**config.mk**
```make
export PLATFORM = asap7
export DESIGN_NAME = pattern_sequencer
export DESIGN_NICKNAME = d
export VERILOG_FILES = /design/src/rtl/pattern_sequencer.sv
export SDC_FILE = /design/constraint.sdc
export NUM_CORES = 1
export LEC_CHECK = 0
export ABC_AREA = 1
export BUFFER_PORTS_ARGS = -buffer_cell BUFx2_ASAP7_75t_R
export CORE_MARGIN = 1
export CORE_UTILIZATION = 41
export CORNER = BC
export DETAILED_ROUTE_END_ITERATION = 12
export GPL_TIMING_DRIVEN = 0
export PLACE_DENSITY = 0.58
export SLEW_MARGIN = 20
export SYNTH_ARGS = -nofsm -noshare
export SYNTH_HDL_FRONTEND = slang
export SYNTH_SLANG_ARGS = --single-unit
```
**constraint.sdc**
```tcl
# times in ps, capacitances in fF
create_clock -name clk -period 1230 [get_ports clk]
set_input_delay 369 -clock clk [delete_from_list [all_inputs] [get_ports clk]]
set_output_delay 369 -clock clk [all_outputs]
set_load 5 [all_outputs]
```
**src/rtl/pattern_sequencer.sv**
```systemverilog
// pattern_sequencer: memory-game core that builds a random LED pattern, replays it and checks player presses.
// Ports: clk, resetn (async active-low); tick game-tick enable; randnum random source;
//        start new-game pulse; btn_valid/btn_idx player press;
//        led one-hot display; busy/await_input status; level pattern length;
//        pass/fail one-cycle round pulses; win sticky final-level flag.
module pattern_sequencer #(
    parameter int MAX_LEN       = 16,
    parameter int START_LEN     = 3,
    parameter int SHOW_TICKS    = 2,
    parameter int GAP_TICKS     = 1,
    parameter int TIMEOUT_TICKS = 20
) (
    input  logic       clk,
    input  logic       resetn,
    input  logic       tick,
    input  logic [9:0] randnum,
    input  logic       start,
    input  logic       btn_valid,
    input  logic [3:0] btn_idx,
    output logic [9:0] led,
    output logic       busy,
    output logic       await_input,
    output logic [4:0] level,
    output logic       pass,
    output logic       fail,
    output logic       win
);
    localparam int AW = $clog2(MAX_LEN);
    localparam int TM = (SHOW_TICKS > GAP_TICKS)
                      ? ((SHOW_TICKS > TIMEOUT_TICKS) ? SHOW_TICKS : TIMEOUT_TICKS)
                      : ((GAP_TICKS > TIMEOUT_TICKS) ? GAP_TICKS : TIMEOUT_TICKS);
    localparam int TW = $clog2(TM + 1);

    typedef enum logic [2:0] {IDLE, GEN, SHOW_ON, SHOW_OFF, INPUT, PASS, FAIL} state_t;

    state_t        state_q, state_d;
    logic [3:0]    pat_q [MAX_LEN];
    logic [3:0]    pat_d [MAX_LEN];
    logic [4:0]    level_q, level_d, wr_ptr_q, wr_ptr_d, rd_ptr_q, rd_ptr_d, chk_ptr_q, chk_ptr_d;
    logic [TW-1:0] cnt_q, cnt_d;
    logic [9:0]    led_q, led_d;
    logic          busy_q, busy_d, await_q, await_d, pass_q, pass_d, fail_q, fail_d, win_q, win_d;
    logic [3:0]    idx;
    logic          press;

    assign idx   = 4'(randnum % 10'd10);
    // Out-of-range buttons are treated as no press at all, so they neither fail nor refresh the timeout.
    assign press = btn_valid && (btn_idx <= 4'd9);

    always_comb begin
        state_d   = state_q;
        pat_d     = pat_q;
        level_d   = level_q;
        wr_ptr_d  = wr_ptr_q;
        rd_ptr_d  = rd_ptr_q;
        chk_ptr_d = chk_ptr_q;
        cnt_d     = cnt_q;
        win_d     = win_q;
        case (state_q)
            IDLE: if (start) begin
                state_d  = GEN;
                level_d  = 5'(START_LEN);
                wr_ptr_d = '0;
                win_d    = 1'b0;
            end
            GEN: if (tick) begin
                pat_d[wr_ptr_q[AW-1:0]] = idx;
                wr_ptr_d = wr_ptr_q + 5'd1;
                if (wr_ptr_d == level_q) begin
                    state_d  = SHOW_ON;
                    rd_ptr_d = '0;
                    cnt_d    = '0;
                end
            end
            SHOW_ON: if (tick) begin
                cnt_d = cnt_q + TW'(1);
                if (cnt_d == TW'(SHOW_TICKS)) begin
                    state_d = SHOW_OFF;
                    cnt_d   = '0;
                end
            end
            SHOW_OFF: if (tick) begin
                cnt_d = cnt_q + TW'(1);
                if (cnt_d == TW'(GAP_TICKS)) begin
                    cnt_d     = '0;
                    chk_ptr_d = '0;
                    rd_ptr_d  = rd_ptr_q + 5'd1;
                    state_d   = (rd_ptr_d == level_q) ? INPUT : SHOW_ON;
                end
            end
            INPUT: begin
                // A press takes priority over a tick arriving in the same cycle.
                if (press) begin
                    if (btn_idx == pat_q[chk_ptr_q[AW-1:0]]) begin
                        chk_ptr_d = chk_ptr_q + 5'd1;
                        cnt_d     = '0;
                        if (chk_ptr_d == level_q) state_d = PASS;
                    end else begin
                        state_d = FAIL;
                    end
                end else if (tick) begin
                    cnt_d = cnt_q + TW'(1);
                    if (cnt_d == TW'(TIMEOUT_TICKS)) state_d = FAIL;
                end
            end
            PASS: if (level_q == 5'(MAX_LEN)) begin
                win_d   = 1'b1;
                state_d = IDLE;
            end else begin
                // Existing entries are kept; only the newly exposed slot gets filled.
                level_d  = level_q + 5'd1;
                wr_ptr_d = level_q;
                state_d  = GEN;
            end
            FAIL:    state_d = IDLE;
            default: state_d = IDLE;
        endcase
        // Outputs are decoded from next-state values so they can be registered without a cycle of lag;
        // pat_d forwards the final GEN write to the first SHOW_ON display.
        led_d   = (state_d == SHOW_ON) ? (10'd1 << pat_d[rd_ptr_d[AW-1:0]]) : '0;
        busy_d  = state_d != IDLE;
        await_d = state_d == INPUT;
        pass_d  = state_d == PASS;
        fail_d  = state_d == FAIL;
    end

    always_ff @(posedge clk or negedge resetn) begin
        if (!resetn) begin
            state_q   <= IDLE;
            level_q   <= '0;
            wr_ptr_q  <= '0;
            rd_ptr_q  <= '0;
            chk_ptr_q <= '0;
            cnt_q     <= '0;
            led_q     <= '0;
            busy_q    <= 1'b0;
            await_q   <= 1'b0;
            pass_q    <= 1'b0;
            fail_q    <= 1'b0;
            win_q     <= 1'b0;
        end else begin
            state_q   <= state_d;
            level_q   <= level_d;
            wr_ptr_q  <= wr_ptr_d;
            rd_ptr_q  <= rd_ptr_d;
            chk_ptr_q <= chk_ptr_d;
            cnt_q     <= cnt_d;
            led_q     <= led_d;
            busy_q    <= busy_d;
            await_q   <= await_d;
            pass_q    <= pass_d;
            fail_q    <= fail_d;
            win_q     <= win_d;
        end
    end

    always_ff @(posedge clk) pat_q <= pat_d;

    assign led         = led_q;
    assign busy        = busy_q;
    assign await_input = await_q;
    assign level       = level_q;
    assign pass        = pass_q;
    assign fail        = fail_q;
    assign win         = win_q;
endmodule

```
Word level (Yosys, flattened, before mapping)
Cells that the tools add are included.

Eq/ne operators: 29. Add/subtract/negate cells: 5. Shift operators: 1. Muxes and demuxes: 57. Reduce and logical (&&, ||, !) cells: 15. Bitwise gates (word level): 3. Div/mod/pow operators: 1. Order comparisons: 5.

Operators with widths (count): 2-to-1 mux 64 bit (2); 2-to-1 mux 5 bit (22); bitwise mux 64 bit (1); 2-to-1 mux 3 bit (13); binary-select mux 4 bit (select 4 bit) (2); one-hot mux 5 bit (2 select lines) (3); adder 5 x 1 -> 5 bit, second input constant (5); 2-to-1 mux 4 bit (5); inequality test 2 bit, second input constant (10); one-hot mux 5 bit (4 select lines) (1); one-hot mux 3 bit (6 select lines) (1); demux 4 bit (select 4 bit) (1); == test 3 bit, second input constant (5); == test 5 bit (3); >= comparator 5 bit, second input constant (3); inverter 4 -> 5 bit (3); one-hot mux 5 bit (3 select lines) (1); == test 5 bit, second input constant (2); remainder unit 10 x 4 -> 10 bit, second input constant (1); 2-to-1 mux 10 bit (1); AND reduction 5 bit (2); << shifter 1 x 4 -> 10 bit, first input constant (1); == test 3 x 2 -> 1 bit, second input constant (3); AND reduction 7 bit (1); other kinds (16) (24).

Output and inout port bits: 20. Register bits after elaboration: 107. Logic and storage cells: 145.

Depth between registers and ports, before layout
Gate-level depths: netlist (run 1).

Depth after elaboration: 13. Depth in mapped cells: 32. Gate-level depth less buffers: 31.

Worst setup path after synthesis (run 1)
Ideal clock, no wire load.

Kind: input to register. From: input port randnum[9]. To: register led_q[6], in the netlist led[6]. Library setup time: 15.0 ps. Slack: 426.7 ps. Data required time: 1215.0 ps. Stages: 29. Arrival: 788.3 ps. Buffers on the path: 2. Cell sequence: BUFx6f INVx2 OAI21x1 NAND2x1 OAI21x1 NOR2x2 XOR2x2 AOI21x1 OAI21x1 XOR2x2 NAND2x1 NOR2x1 INVx2 NAND2x1 OAI21x1 AOI21x1 NOR2x1 XOR2x2 NAND2x2 BUFx12f AOI21x1 OAI21x1 AOI21x1 OAI21x1 AOI21x1 INVx1 NAND2x2 NAND2x2 NOR2x1.

Cells in the longest elaborated chain, start to end: 9.

Ends and longest elaborated chain: start: declaration (RTL line 16) `input logic [9:0] randnum,`; remainder unit 10 x 4 -> 10 bit (RTL line 46) `assign idx = 4'(randnum % 10'd10);`; bitwise mux 64 bit (RTL line 67) `pat_d[wr_ptr_q[AW-1:0]] = idx;`; 2-to-1 mux 64 bit (RTL line 66) `GEN: if (tick) begin`; 2-to-1 mux 64 bit (RTL line 59) `case (state_q)`; binary-select mux 4 bit (select 4 bit) (RTL line 120) `led_d = (state_d == SHOW_ON) ? (10'd1 << pat_d[rd_ptr_d[AW-1:0]]) : '0;`; 2-to-1 mux 4 bit (implied by the code) (2 in series) (RTL line 120); << shifter 1 x 4 -> 10 bit (RTL line 120); 2-to-1 mux 10 bit (RTL line 120); via led_d[6] (RTL line 41) `logic [9:0] led_q, led_d;`; end signal: assignment (RTL line 148) `led_q <= led_d;`; end: declaration (RTL line 41).

The timed path passes the listed nets, and every way through them passes these cells. The select of a mux whose other input is x is not followed. A chain may end at the register's enable or synchronous reset.

Worst setup path after layout (run 1)
From: input port randnum[7]. To: register led_q[7], in the netlist led[7].

The elaborated chain is that of the path after synthesis.

==> metrics.md, run 1 <==
| Metric | Value |
|---|---|
| Status | finished clean |
| Worst skew pair latency | 54 ps |
| Grt total ovfl | 0 |
| Synth top area share | 15.65% |
| Reg2reg end | led[2]$_DFF_PN0_ |
| Worst slew pin tran | 153.6 ps |
| DRT antenna net count | 0 |
| Worst hold slack | 44.43 ps |
| Worst path required time | 1268 ps |
| Clock Power Share | 10.6% |
| R2R Path Start | wr_ptr_q[1]$_DFFE_PN0P_ |
| Die width | 19.05 µm |
| Power Total | 779.9 µW |
| Synth Register Bits | 107 |
| Starting Density | 41.87% |
| CTS resizes | 0 |
| Combinational Power Share | 65.3% |
| Final wirelength | 2694 µm |
| # rows | 62 |
| Fin util | 45.43% |
| Vias per inst | 7.029 |
| Die height | 19.05 µm |
| Max_cap viols | 0 |
| Via count | 8,597 |
| Drt pass-1 iters | 4 |
| Mapped Cells | 1,006 |
| Most frequent cells in the layout | 166 x INVx1, 116 x NOR2x1, 95 x OAI21x1 |
| Seq pwr share | 24.2% |
| Syn_area_per_cell | 0.1185 µm² |
| Worst Setup EP | led[7]$_DFF_PN0_ |
| Fin. max-slew vios | 0 |
| Hold buffers post-CTS | 0 |
| Final period util | 65.21% |
| Die area | 363.0 µm² |
| Post-route insts no fill | 1,223 |
| Sw frac | 49.28% |
| RSZ-0062 raised after global routing | no |
| Post-synthesis sequential area ratio | 29.33% |
| CTS Sinks | 107 |
| Share of cells above drive strength 1 | 22.11% |
| Root Buffer | BUFx4 |
| Critical path's most frequent cell | OAI21x1 |
| Area grow syn2layout | 8.499% |
| DP HPWL | 2055 µm |
| # IOs | 39 |
| Gr usage total | 9.107% |
| Flop-to-flop setup slack | 750 ps |
| Synth Warn # | 1 |
| Launch point of the worst path | randnum[7] |
| Final Hold Fails | 0 |
| P_sw | 384.4 µW |
| Power per Cell Area | 6029 nW/µm² |
| Mapped cell area | 119.2 µm² |
| Final Critical Period | 802.0 ps |
| CP max-delay cell | XOR2x2 |
| Vias in the first global route | 7,827 |
| Global-route wire length before repair | 4144 µm |
| CTS tree | done |
| H-tree Lvls | 3 |
| Crit-path max cell delay | 33 ps |
| WL/cell | 2.203 µm |
| Max Buffers Root-to-Sink | 2 |
| Ant. Diodes | 0 |
| Largest net degree at the start of global routing | 44 |
| Postcts setup bufs | 0 |
| CTS clk-pin slew, worst paths | 27 ps |
| IO buf count | 35 |
| R2R cell count | 19 |
| Pleak | 76.62 nW |
| Crit Path Max Fanout | 10 |
| Total CTS buffers | 9 |
| Layout net count | 1,113 |
| Dominant cell type by area after synthesis | DFFHQNx1 |
| Hold crit path type | flop to flop |
| DRC | 0 |
| Synth cell types | 43 |
| Relative slew margins | 51.99% |
| Crit path launch type | input port |
| Setup tns final | 0 ps |
| Final worst clock skew | 5.119 ps |
| Final setup viols | 0 |
| Critical path capture point type | flop |
| DP Cell Count | 1,207 |
| Std-Cell Core Area | 284.7 µm² |
| GPL Wtd Cong | 0.5630 |
| Internal | 395.5 µW |
| Commonest non-fill, non-tap cell in the layout | INVx1 |
| Top cells by area, synth | DFFHQNx1 16%, DFFASRHQNx1 14%, OAI21x1 9.3%, NOR2x1 8.5%, AOI21x1 8.4% |
| Setup CP Type | input port to flop |
| Fmax | 1247 MHz |
| Starting DRC count in detailed routing | 154 |
| Crit path DAT | 840 ps |
| Maximum vdd drop | 0.001364 V |
==> sequential cells by signal (all words and copies together) (netlist names) <==
name / cells
pat_q: 64
led: 10
chk_ptr_q: 5
cnt_q: 5
level: 5
rd_ptr_q: 5
wr_ptr_q: 5
state_q: 3
await_input: 1
busy: 1
fail: 1
pass: 1
win: 1
==> cell families (layout without fill, tap and decap cells) <==
| family | after synthesis | after routing | share of synthesized area [%] |
|---|---|---|---|
| AO/OA/AOI/OAI | 336 | 336 | 31.11 |
| AND/OR/NAND/NOR | 301 | 301 | 24.40 |
| buffers and inverters | 222 | 273 | 9.881 |
| flip-flops | 107 | 107 | 29.33 |
| XOR/XNOR | 39 | 39 | 5.246 |
| other | 1 | 43 | 0.03669 |
==> how the worst min path moves through the flow <==
stage               slack, ps  cells after the start                    to                  from
finish                     44                      1  cnt_q[3]$_DFFE_PN0P_  cnt_q[3]$_DFFE_PN0P_
global route               46                      1  cnt_q[3]$_DFFE_PN0P_  cnt_q[3]$_DFFE_PN0P_
CTS                        45                      1  cnt_q[2]$_DFFE_PN0P_  cnt_q[2]$_DFFE_PN0P_
detailed placement         44                      1  cnt_q[2]$_DFFE_PN0P_  cnt_q[2]$_DFFE_PN0P_
global placement           44                      1  cnt_q[3]$_DFFE_PN0P_  cnt_q[3]$_DFFE_PN0P_
floorplan                  41                      1  cnt_q[2]$_DFFE_PN0P_  cnt_q[2]$_DFFE_PN0P_
==> area by class of cell <==
class                      instances  area, µm²
fill                            1596      155.4
multi-input combinational        676      72.43
sequential                       107      34.96
inverter                         177      7.961
buffer                            45      3.820
tap                              124      3.616
timing repair buffer              35      2.552
tie                               43      1.881
clock buffer                      10      1.356
clock inverter                     6     0.7727
==> metal layers <==
layer  vias to the layer above  wire length [µm]  global-route usage (%)
M4                          30               193                   1.833
M2                        4780              1107                   21.59
M7                           -                 0                       0
M5                           0                29                   1.263
M6                           0                 0                       0
M3                         373              1363                   19.27
M1                        3414                 -                       -
==> worst max-delay path, delay by kind of cell <==
| kind | cells | cell delay (ps) |
|---|---|---|
| and+or+nand+nor | 11 | 167 |
| AOI/OAI and AO/OA | 11 | 150 |
| buffers and inverters | 5 | 77 |
| xor gates and xnor gates | 2 | 64 |
==> power by group through the flow <==
stage / clock network, mW / registers, mW / logic (mW)
CTS: 0.0834 / 0.188 / 0.510
floorplan: 0 / 0.191 / 0.447
global route: 0.0865 / 0.190 / 0.532
global placement: 0 / 0.193 / 0.508
finish: 0.0824 / 0.188 / 0.509
detailed placement: 0 / 0.193 / 0.509
==> Yosys cell counts <==
master and count:
INVx3 2, OAI22x1 1, AND2x2 27, OA21x2 43, INVx1 166, OR4x1 5, XOR2x2 34, AND3x4 1
BUFx4f 2, NAND3x1 8, TIEHIx1 1, OR2x2 1, BUFx3 8, AO221x1 13, AOI221x1 1, AO21x2 1
OR3x1 1, OAI21x1 95, NAND2x2 12, NOR3x1 8, AND4x1 6, AOI22x1 1, OA211x2 6, INVx4 1
BUFx12f 1, AND2x4 1, AND3x1 35, NAND2x1 71, NOR3x2 1, NOR2x1 116, AO21x1 74, DFFASRHQNx1 43
INVx2 8, XNOR2x2 5, BUFx2 32, OR5x1 4, BUFx6f 2, NOR2x2 4, DFFHQNx1 64, AOI211x1 2
AO32x1 9, AO22x1 4, AOI21x1 86
==> through the flow <==
step                      instance area, µm²  setup slack [ps]
after global placement                 127.2             378.1
after detailed placement               127.2             375.4
after floorplan                        121.1             426.7
after CTS                              129.4             429.7
after global routing                   129.4             410.5
final                                  129.4             428.0
Power figures use the tool's default switching activity.
==> run 2: changes to the inputs <==
--- a/config.mk
+++ b/config.mk
@@ -5,7 +5,7 @@
 export SDC_FILE = /design/constraint.sdc
 export NUM_CORES = 1
 export LEC_CHECK = 0
-export ABC_AREA = 1
+export ABC_AREA = 0
 export BUFFER_PORTS_ARGS = -buffer_cell BUFx2_ASAP7_75t_R
 export CORE_MARGIN = 1
 export CORE_UTILIZATION = 41
==> constraint.sdc (replaced) <==
# times in ps, capacitances in fF
create_clock -name clk -period 840 [get_ports clk]
set_input_delay 252 -clock clk [delete_from_list [all_inputs] [get_ports clk]]
set_output_delay 252 -clock clk [all_outputs]
set_load 5 [all_outputs]
==> run 2 against run 1 <==
Effect of this change:
- via count increased by 12%
- clock power rose by 65%
- core utilization is 0.64 points lower
- register-to-register slack got worse by 330 ps
- power rose by 63%
==> metrics.md, run 2 <==
| Metric | Value |
|---|---|
| Main flop type after synthesis | DFFHQNx1 |
| Fin util | 44.79% |
| Status | finished clean |
| Hold buffers post-CTS | 0 |
| DP Area | 131.9 µm² |
| Pre-CTS WS | 225.2 ps |
| Crit path launch type | input port |
| WL M4 | 210 µm |
| Setup CP Type | input port to flop |
| Top cells by area, synth | DFFHQNx1 15%, DFFASRHQNx1 13%, AO21x1 8.3%, NOR2x1 6.5%, NAND2x1 5.7% |
| Ys async rst share | 40.19% |
| # IOs | 39 |
| Fin. max-slew vios | 0 |
| Die width | 19.39 µm |
| Relative slew margins | 50.03% |
| GPL Wtd Cong | 0.5947 |
| DRC | 0 |
| Count leader, synth | AO21x1 |
| Pleak | 81.02 nW |
| Vias in the first global route | 8,378 |
| Starting DRC count in detailed routing | 283 |
| CP max-delay cell | AOI21x1 |
| Via count | 9,594 |
| Worst skew pair latency | 53 ps |
| Root Buffer | BUFx4 |
| Syn_area_per_cell | 0.1220 µm² |
| Starting Density | 41.39% |
| Area grow syn2layout | 8.209% |
| Crit path DAT | 605 ps |
| Synth Register Bits | 107 |
| Drt pass-1 iters | 4 |
| WL/cell | 2.521 µm |
| IO buf count | 32 |
| Hold crit path type | flop to flop |
| Dominant cell type by area after synthesis | DFFHQNx1 |
| Reg2reg end | led[2]$_DFF_PN0_ |
| Commonest non-fill, non-tap cell in the layout | AO21x1 |
| Max_cap viols | 0 |
| Flop-to-flop setup slack | 423 ps |
| Largest net degree at the start of global routing | 44 |
| Synth top area share | 15.05% |
| Vias per inst | 7.775 |
| Crit path depth | 15 |
| Power Total | 1.274 mW |
| M3 wire len | 1528 µm |
| DP Cell Count | 1,218 |
| Synth top cells by count | 118 x AO21x1, 93 x INVx1, 92 x NOR2x1, 81 x NAND2x1, 66 x AND2x2 |
| Crit path buffers/inverters | 3 |
| CTS tree | done |
| Final setup viols | 0 |
| Max Buffers Root-to-Sink | 2 |
| Layout net count | 1,120 |
| CTS Sinks | 107 |
| Worst path required time | 879 ps |
| Gr usage total | 9.850% |
| Die area | 375.9 µm² |
| R2R cell count | 14 |
| Fmax | 1766 MHz |
| Die height | 19.39 µm |
| H-tree Lvls | 3 |
| Synth cell types | 44 |
| RSZ-0062 raised after global routing | no |
| Worst slew pin tran | 159.9 ps |
| Global-route wire length before repair | 4676 µm |
| Crit Path Max Fanout | 10 |
| Critical path capture point type | flop |
| Grt total ovfl | 0 |
| Launch point of the worst path | randnum[5] |
| Largest register by flop count | pat_q |
| Maximum vdd drop | 0.002062 V |
| Final Hold Fails | 0 |
| Cells along the critical path | BUFx2 -> BUFx6f -> NOR2x2 -> OR4x1 -> OA211x2 -> OA21x2 -> AO221x1 -> OA211x2 -> AOI21x1 -> BUFx6f -> OA31x2 -> AO221x1 -> AO31x2 -> OA211x2 -> AND3x2 |
| R2R Path Start | wr_ptr_q[2]$_DFFE_PN0P_ |
| Max reg flops | 64 |
| Final wirelength | 3111 µm |
| Postcts setup bufs | 0 |
| # rows | 64 |
| Post-route cell area | 134.2 µm² |
| Most frequent cells in the layout | 118 x AO21x1, 93 x INVx1, 92 x NOR2x1 |
| Final Critical Period | 566.1 ps |
| Final worst clock skew | 4.629 ps |
| Std-Cell Core Area | 299.5 µm² |
| Crit-path max cell delay | 33 ps |
| Top delay family on crit path | compound AO/OA/AOI/OAI gates |
| Critical path's most frequent cell | OA211x2 |
| Setup tns final | 0 ps |
| Mapped cell area | 124.0 µm² |
| Synth Warn # | 1 |
| DRT antenna net count | 0 |
| Final setup margin | 273.9 ps |
| Ant. Diodes | 0 |
| Mapped Cells | 1,016 |
| Post-synthesis sequential area ratio | 28.20% |
| CTS resizes | 0 |
| Power per Cell Area | 9495 nW/µm² |
| Worst hold slack | 40.19 ps |
| Post-route insts no fill | 1,234 |
| Final period util | 67.40% |
| M2 wire length | 1316 µm |
| Share of cells above drive strength 1 | 33.27% |
| DP HPWL | 2345 µm |
| Worst Setup EP | led[1]$_DFF_PN0_ |
| CTS clk-pin slew, worst paths | 24 ps |
| Total CTS buffers | 9 |
[run 2: cell type report]
class / instances / area, µm²
clock buffer: 11 / 1.793
tap: 128 / 3.732
clock inverter: 5 / 0.4811
sequential: 107 / 34.96
timing repair buffer: 32 / 2.333
multi-input combinational: 741 / 78.78
tie: 43 / 1.881
fill: 1651 / 165.4
buffer: 69 / 5.803
inverter: 98 / 4.389
[run 2: layer usage]
layer | vias to the layer above | global-route usage (%) | part of all wire, %
M7 | - | 0 | 0
M6 | 0 | 0 | 0
M5 | 0 | 1.916 | 1.8
M4 | 31 | 1.609 | 6.8
M3 | 431 | 19.88 | 49
M2 | 5462 | 24.32 | 42
M1 | 3670 | - | -
[run 2: power breakdown]
group          total [mW]  switching [mW]  internal, mW
clock               0.136          0.0740        0.0621
combinational       0.821           0.439         0.382
sequential          0.316          0.0411         0.275
[run 2: how the worst min path moves through the flow]
stage | cells after the start | start | slack (ps) | to
2_1_floorplan | 1 | win$_DFFE_PN0P_ | 38 | win$_DFFE_PN0P_
3_3_place_gp | 1 | win$_DFFE_PN0P_ | 39 | win$_DFFE_PN0P_
3_5_place_dp | 1 | win$_DFFE_PN0P_ | 40 | win$_DFFE_PN0P_
4_1_cts | 1 | win$_DFFE_PN0P_ | 40 | win$_DFFE_PN0P_
5_1_grt | 1 | win$_DFFE_PN0P_ | 42 | win$_DFFE_PN0P_
6_report | 1 | win$_DFFE_PN0P_ | 40 | win$_DFFE_PN0P_
[run 2: kinds of logic after synthesis]
| group | after synthesis | synth area share (%) |
|---|---|---|
| AOI/OAI and AO/OA | 309 | 30.12 |
| xor gates and xnor gates | 27 | 3.505 |
| buffers and inverters | 167 | 8.221 |
| DFF | 107 | 28.20 |
| other | 1 | 0.03528 |
| and+or+nand+nor | 405 | 29.92 |
[run 2: worst register-to-register path, stage by stage, from the launching register on]
cell	delay (ps)
DFFASRHQNx1	45
BUFx2	29
OR3x1	32
XNOR2x2	23
AND2x2	15
AOI211x1	34
OAI21x1	30
BUFx3	28
BUFx2	39
NOR2x1	13
OA31x2	21
OA33x2	31
AO31x2	19
NAND2x1	16
AND5x1	29
==> run 3: changes to the inputs <==
--- a/config.mk
+++ b/config.mk
@@ -12,7 +12,7 @@
 export CORNER = BC
 export DETAILED_ROUTE_END_ITERATION = 12
 export GPL_TIMING_DRIVEN = 0
-export PLACE_DENSITY = 0.58
+export PLACE_DENSITY = 0.6
 export SLEW_MARGIN = 20
 export SYNTH_ARGS = -nofsm -noshare
 export SYNTH_HDL_FRONTEND = slang
==> constraint.sdc (replaced) <==
# times in ps, capacitances in fF
create_clock -name clk -period 460 [get_ports clk]
set_input_delay 138 -clock clk [delete_from_list [all_inputs] [get_ports clk]]
set_output_delay 138 -clock clk [all_outputs]
set_load 5 [all_outputs]
==> run 3 against run 2 <==
Effect of this change:
- routed wire length down 0.93%
- die area unchanged
- non-clock buffer count stayed put
- critical endpoint is now led[3]$_DFF_PN0_
- clock-buffer cell count did not move
==> metrics.md, run 3 (synthesis results as in run 2) <==
| Metric | Value |
|---|---|
| Status | finished clean |
| # rows | 64 |
| Critical path capture point type | flop |
| Crit Path Max Fanout | 10 |
| Max reg flops | 64 |
| Largest net degree at the start of global routing | 44 |
| Max_cap viols | 0 |
| Area grow syn2layout | 7.950% |
| Share of cells above drive strength 1 | 33.27% |
| Most frequent cells in the layout | 118 x AO21x1, 93 x INVx1, 92 x NOR2x1 |
| Final wirelength | 3082 µm |
| H-tree Lvls | 3 |
| Worst slew pin tran | 152.1 ps |
| Final period util | 97.81% |
| Fin util | 44.68% |
| Flop-to-flop setup slack | 42 ps |
| CTS Sinks | 107 |
| Ant. Diodes | 0 |
| Relative slew margins | 52.45% |
| CTS tree | done |
| Largest register by flop count | pat_q |
| Power per Cell Area | 17,150 nW/µm² |
| Final Critical Period | 449.9 ps |
| Worst path required time | 498 ps |
| Fmax | 2223 MHz |
| DRT antenna net count | 0 |
| Crit path DAT | 488 ps |
| Pleak | 80.67 nW |
| Die width | 19.39 µm |
| Crit path launch type | input port |
| DP HPWL | 2330 µm |
| CTS resizes | 0 |
| IO buf count | 32 |
| Final setup margin | 10.07 ps |
| GPL Wtd Cong | 0.5968 |
| Maximum vdd drop | 0.003455 V |
| Gr usage total | 9.791% |
| Vias in the first global route | 8,340 |
| Die area | 375.9 µm² |
| Root Buffer | BUFx4 |
| Setup CP Type | input port to flop |
| Global-route wire length before repair | 4640 µm |
| Die height | 19.39 µm |
| Starting DRC count in detailed routing | 166 |
| Final worst clock skew | 4.727 ps |
| RSZ-0062 raised after global routing | no |
| Grt total ovfl | 0 |
| Hold buffers post-CTS | 0 |
| Setup tns final | 0 ps |
| Fin. max-slew vios | 0 |
| Layout net count | 1,120 |
| Power Total | 2.295 mW |
| Drt pass-1 iters | 4 |
| Final setup viols | 0 |
| Starting Density | 41.39% |
| Via count | 9,505 |
| Std-Cell Core Area | 299.5 µm² |
| WL/cell | 2.498 µm |
| Launch point of the worst path | randnum[9] |
| Vias per inst | 7.703 |
| # IOs | 39 |
| Pre-CTS WS | -40.21 ps |
| Commonest non-fill, non-tap cell in the layout | AO21x1 |
| Max Buffers Root-to-Sink | 2 |
| Hold crit path type | flop to flop |
| R2R Path Start | wr_ptr_q[3]$_DFFE_PN0P_ |
| Total CTS buffers | 9 |
| Postcts setup bufs | 0 |
| Final Hold Fails | 0 |
| Worst skew pair latency | 53 ps |
| CTS clk-pin slew, worst paths | 25 ps |
| DRC | 0 |
| Min-Delay Startpoint | win$_DFFE_PN0P_ |
-- run 3: final timing paths --
check,endpoint,cells after the start
worst max-delay path,led[3]$_DFF_PN0_,16
worst min-delay path,win$_DFFE_PN0P_,1
worst max register to register,led[3]$_DFF_PN0_,14
worst min register to register,win$_DFFE_PN0P_,1
max in group asynchronous,chk_ptr_q[0]$_DFFE_PN0P_,1
min in group asynchronous,wr_ptr_q[4]$_DFFE_PN0P_,1
-- run 3: cell type report --
class	instances	area, µm²
inverters	98	4.418
plain buffers	69	5.832
clock buffers	11	1.385
repair buffers	32	2.333
multi-input cells	741	78.78
clock inverters	5	0.5103
flip-flops and latches	107	34.96
well taps	128	3.732
tie cells	43	1.881
fillers	1603	165.7
-- run 3: worst max-delay path, cell delays in order --
cell     delay, ps
BUFx2           17
BUFx4f          21
INVx2            7
AO21x1          14
OA211x2         26
OR3x1           32
BUFx4f          24
NAND3x1         15
AND4x1          25
BUFx4f          18
BUFx3           24
OA31x2          27
OA21x2          15
OR5x1           20
AND2x2          25
AND5x1          30
-- run 3: metal layers --
layer,share of wire [%],routed length [µm],GRT usage (%)
M3,51,1561,20.57
M2,41,1262,23.20
M4,6.9,214,1.721
M6,0,0,0
M7,0,0,0
M5,1.4,44,1.744
-- run 3: power by group --
part	internal [mW]	leakage (nW)	switching (mW)
registers	0.503	14.0	0.0753
logic	0.698	65.1	0.804
clock network	0.0857	1.55	0.130
total	1.29	80.7	1.01
-- run 3: stage by stage --
stage | hold slack [ps] | instance area (µm²) | instances
after floorplan | 38.21 | 125.9 | 1058
after detailed placement | 39.79 | 131.9 | 1218
after CTS | 40.03 | 133.8 | 1234
after global placement | 39.37 | 131.9 | 1218
after global routing | 40.85 | 133.8 | 1234
final | 39.86 | 133.8 | 1234
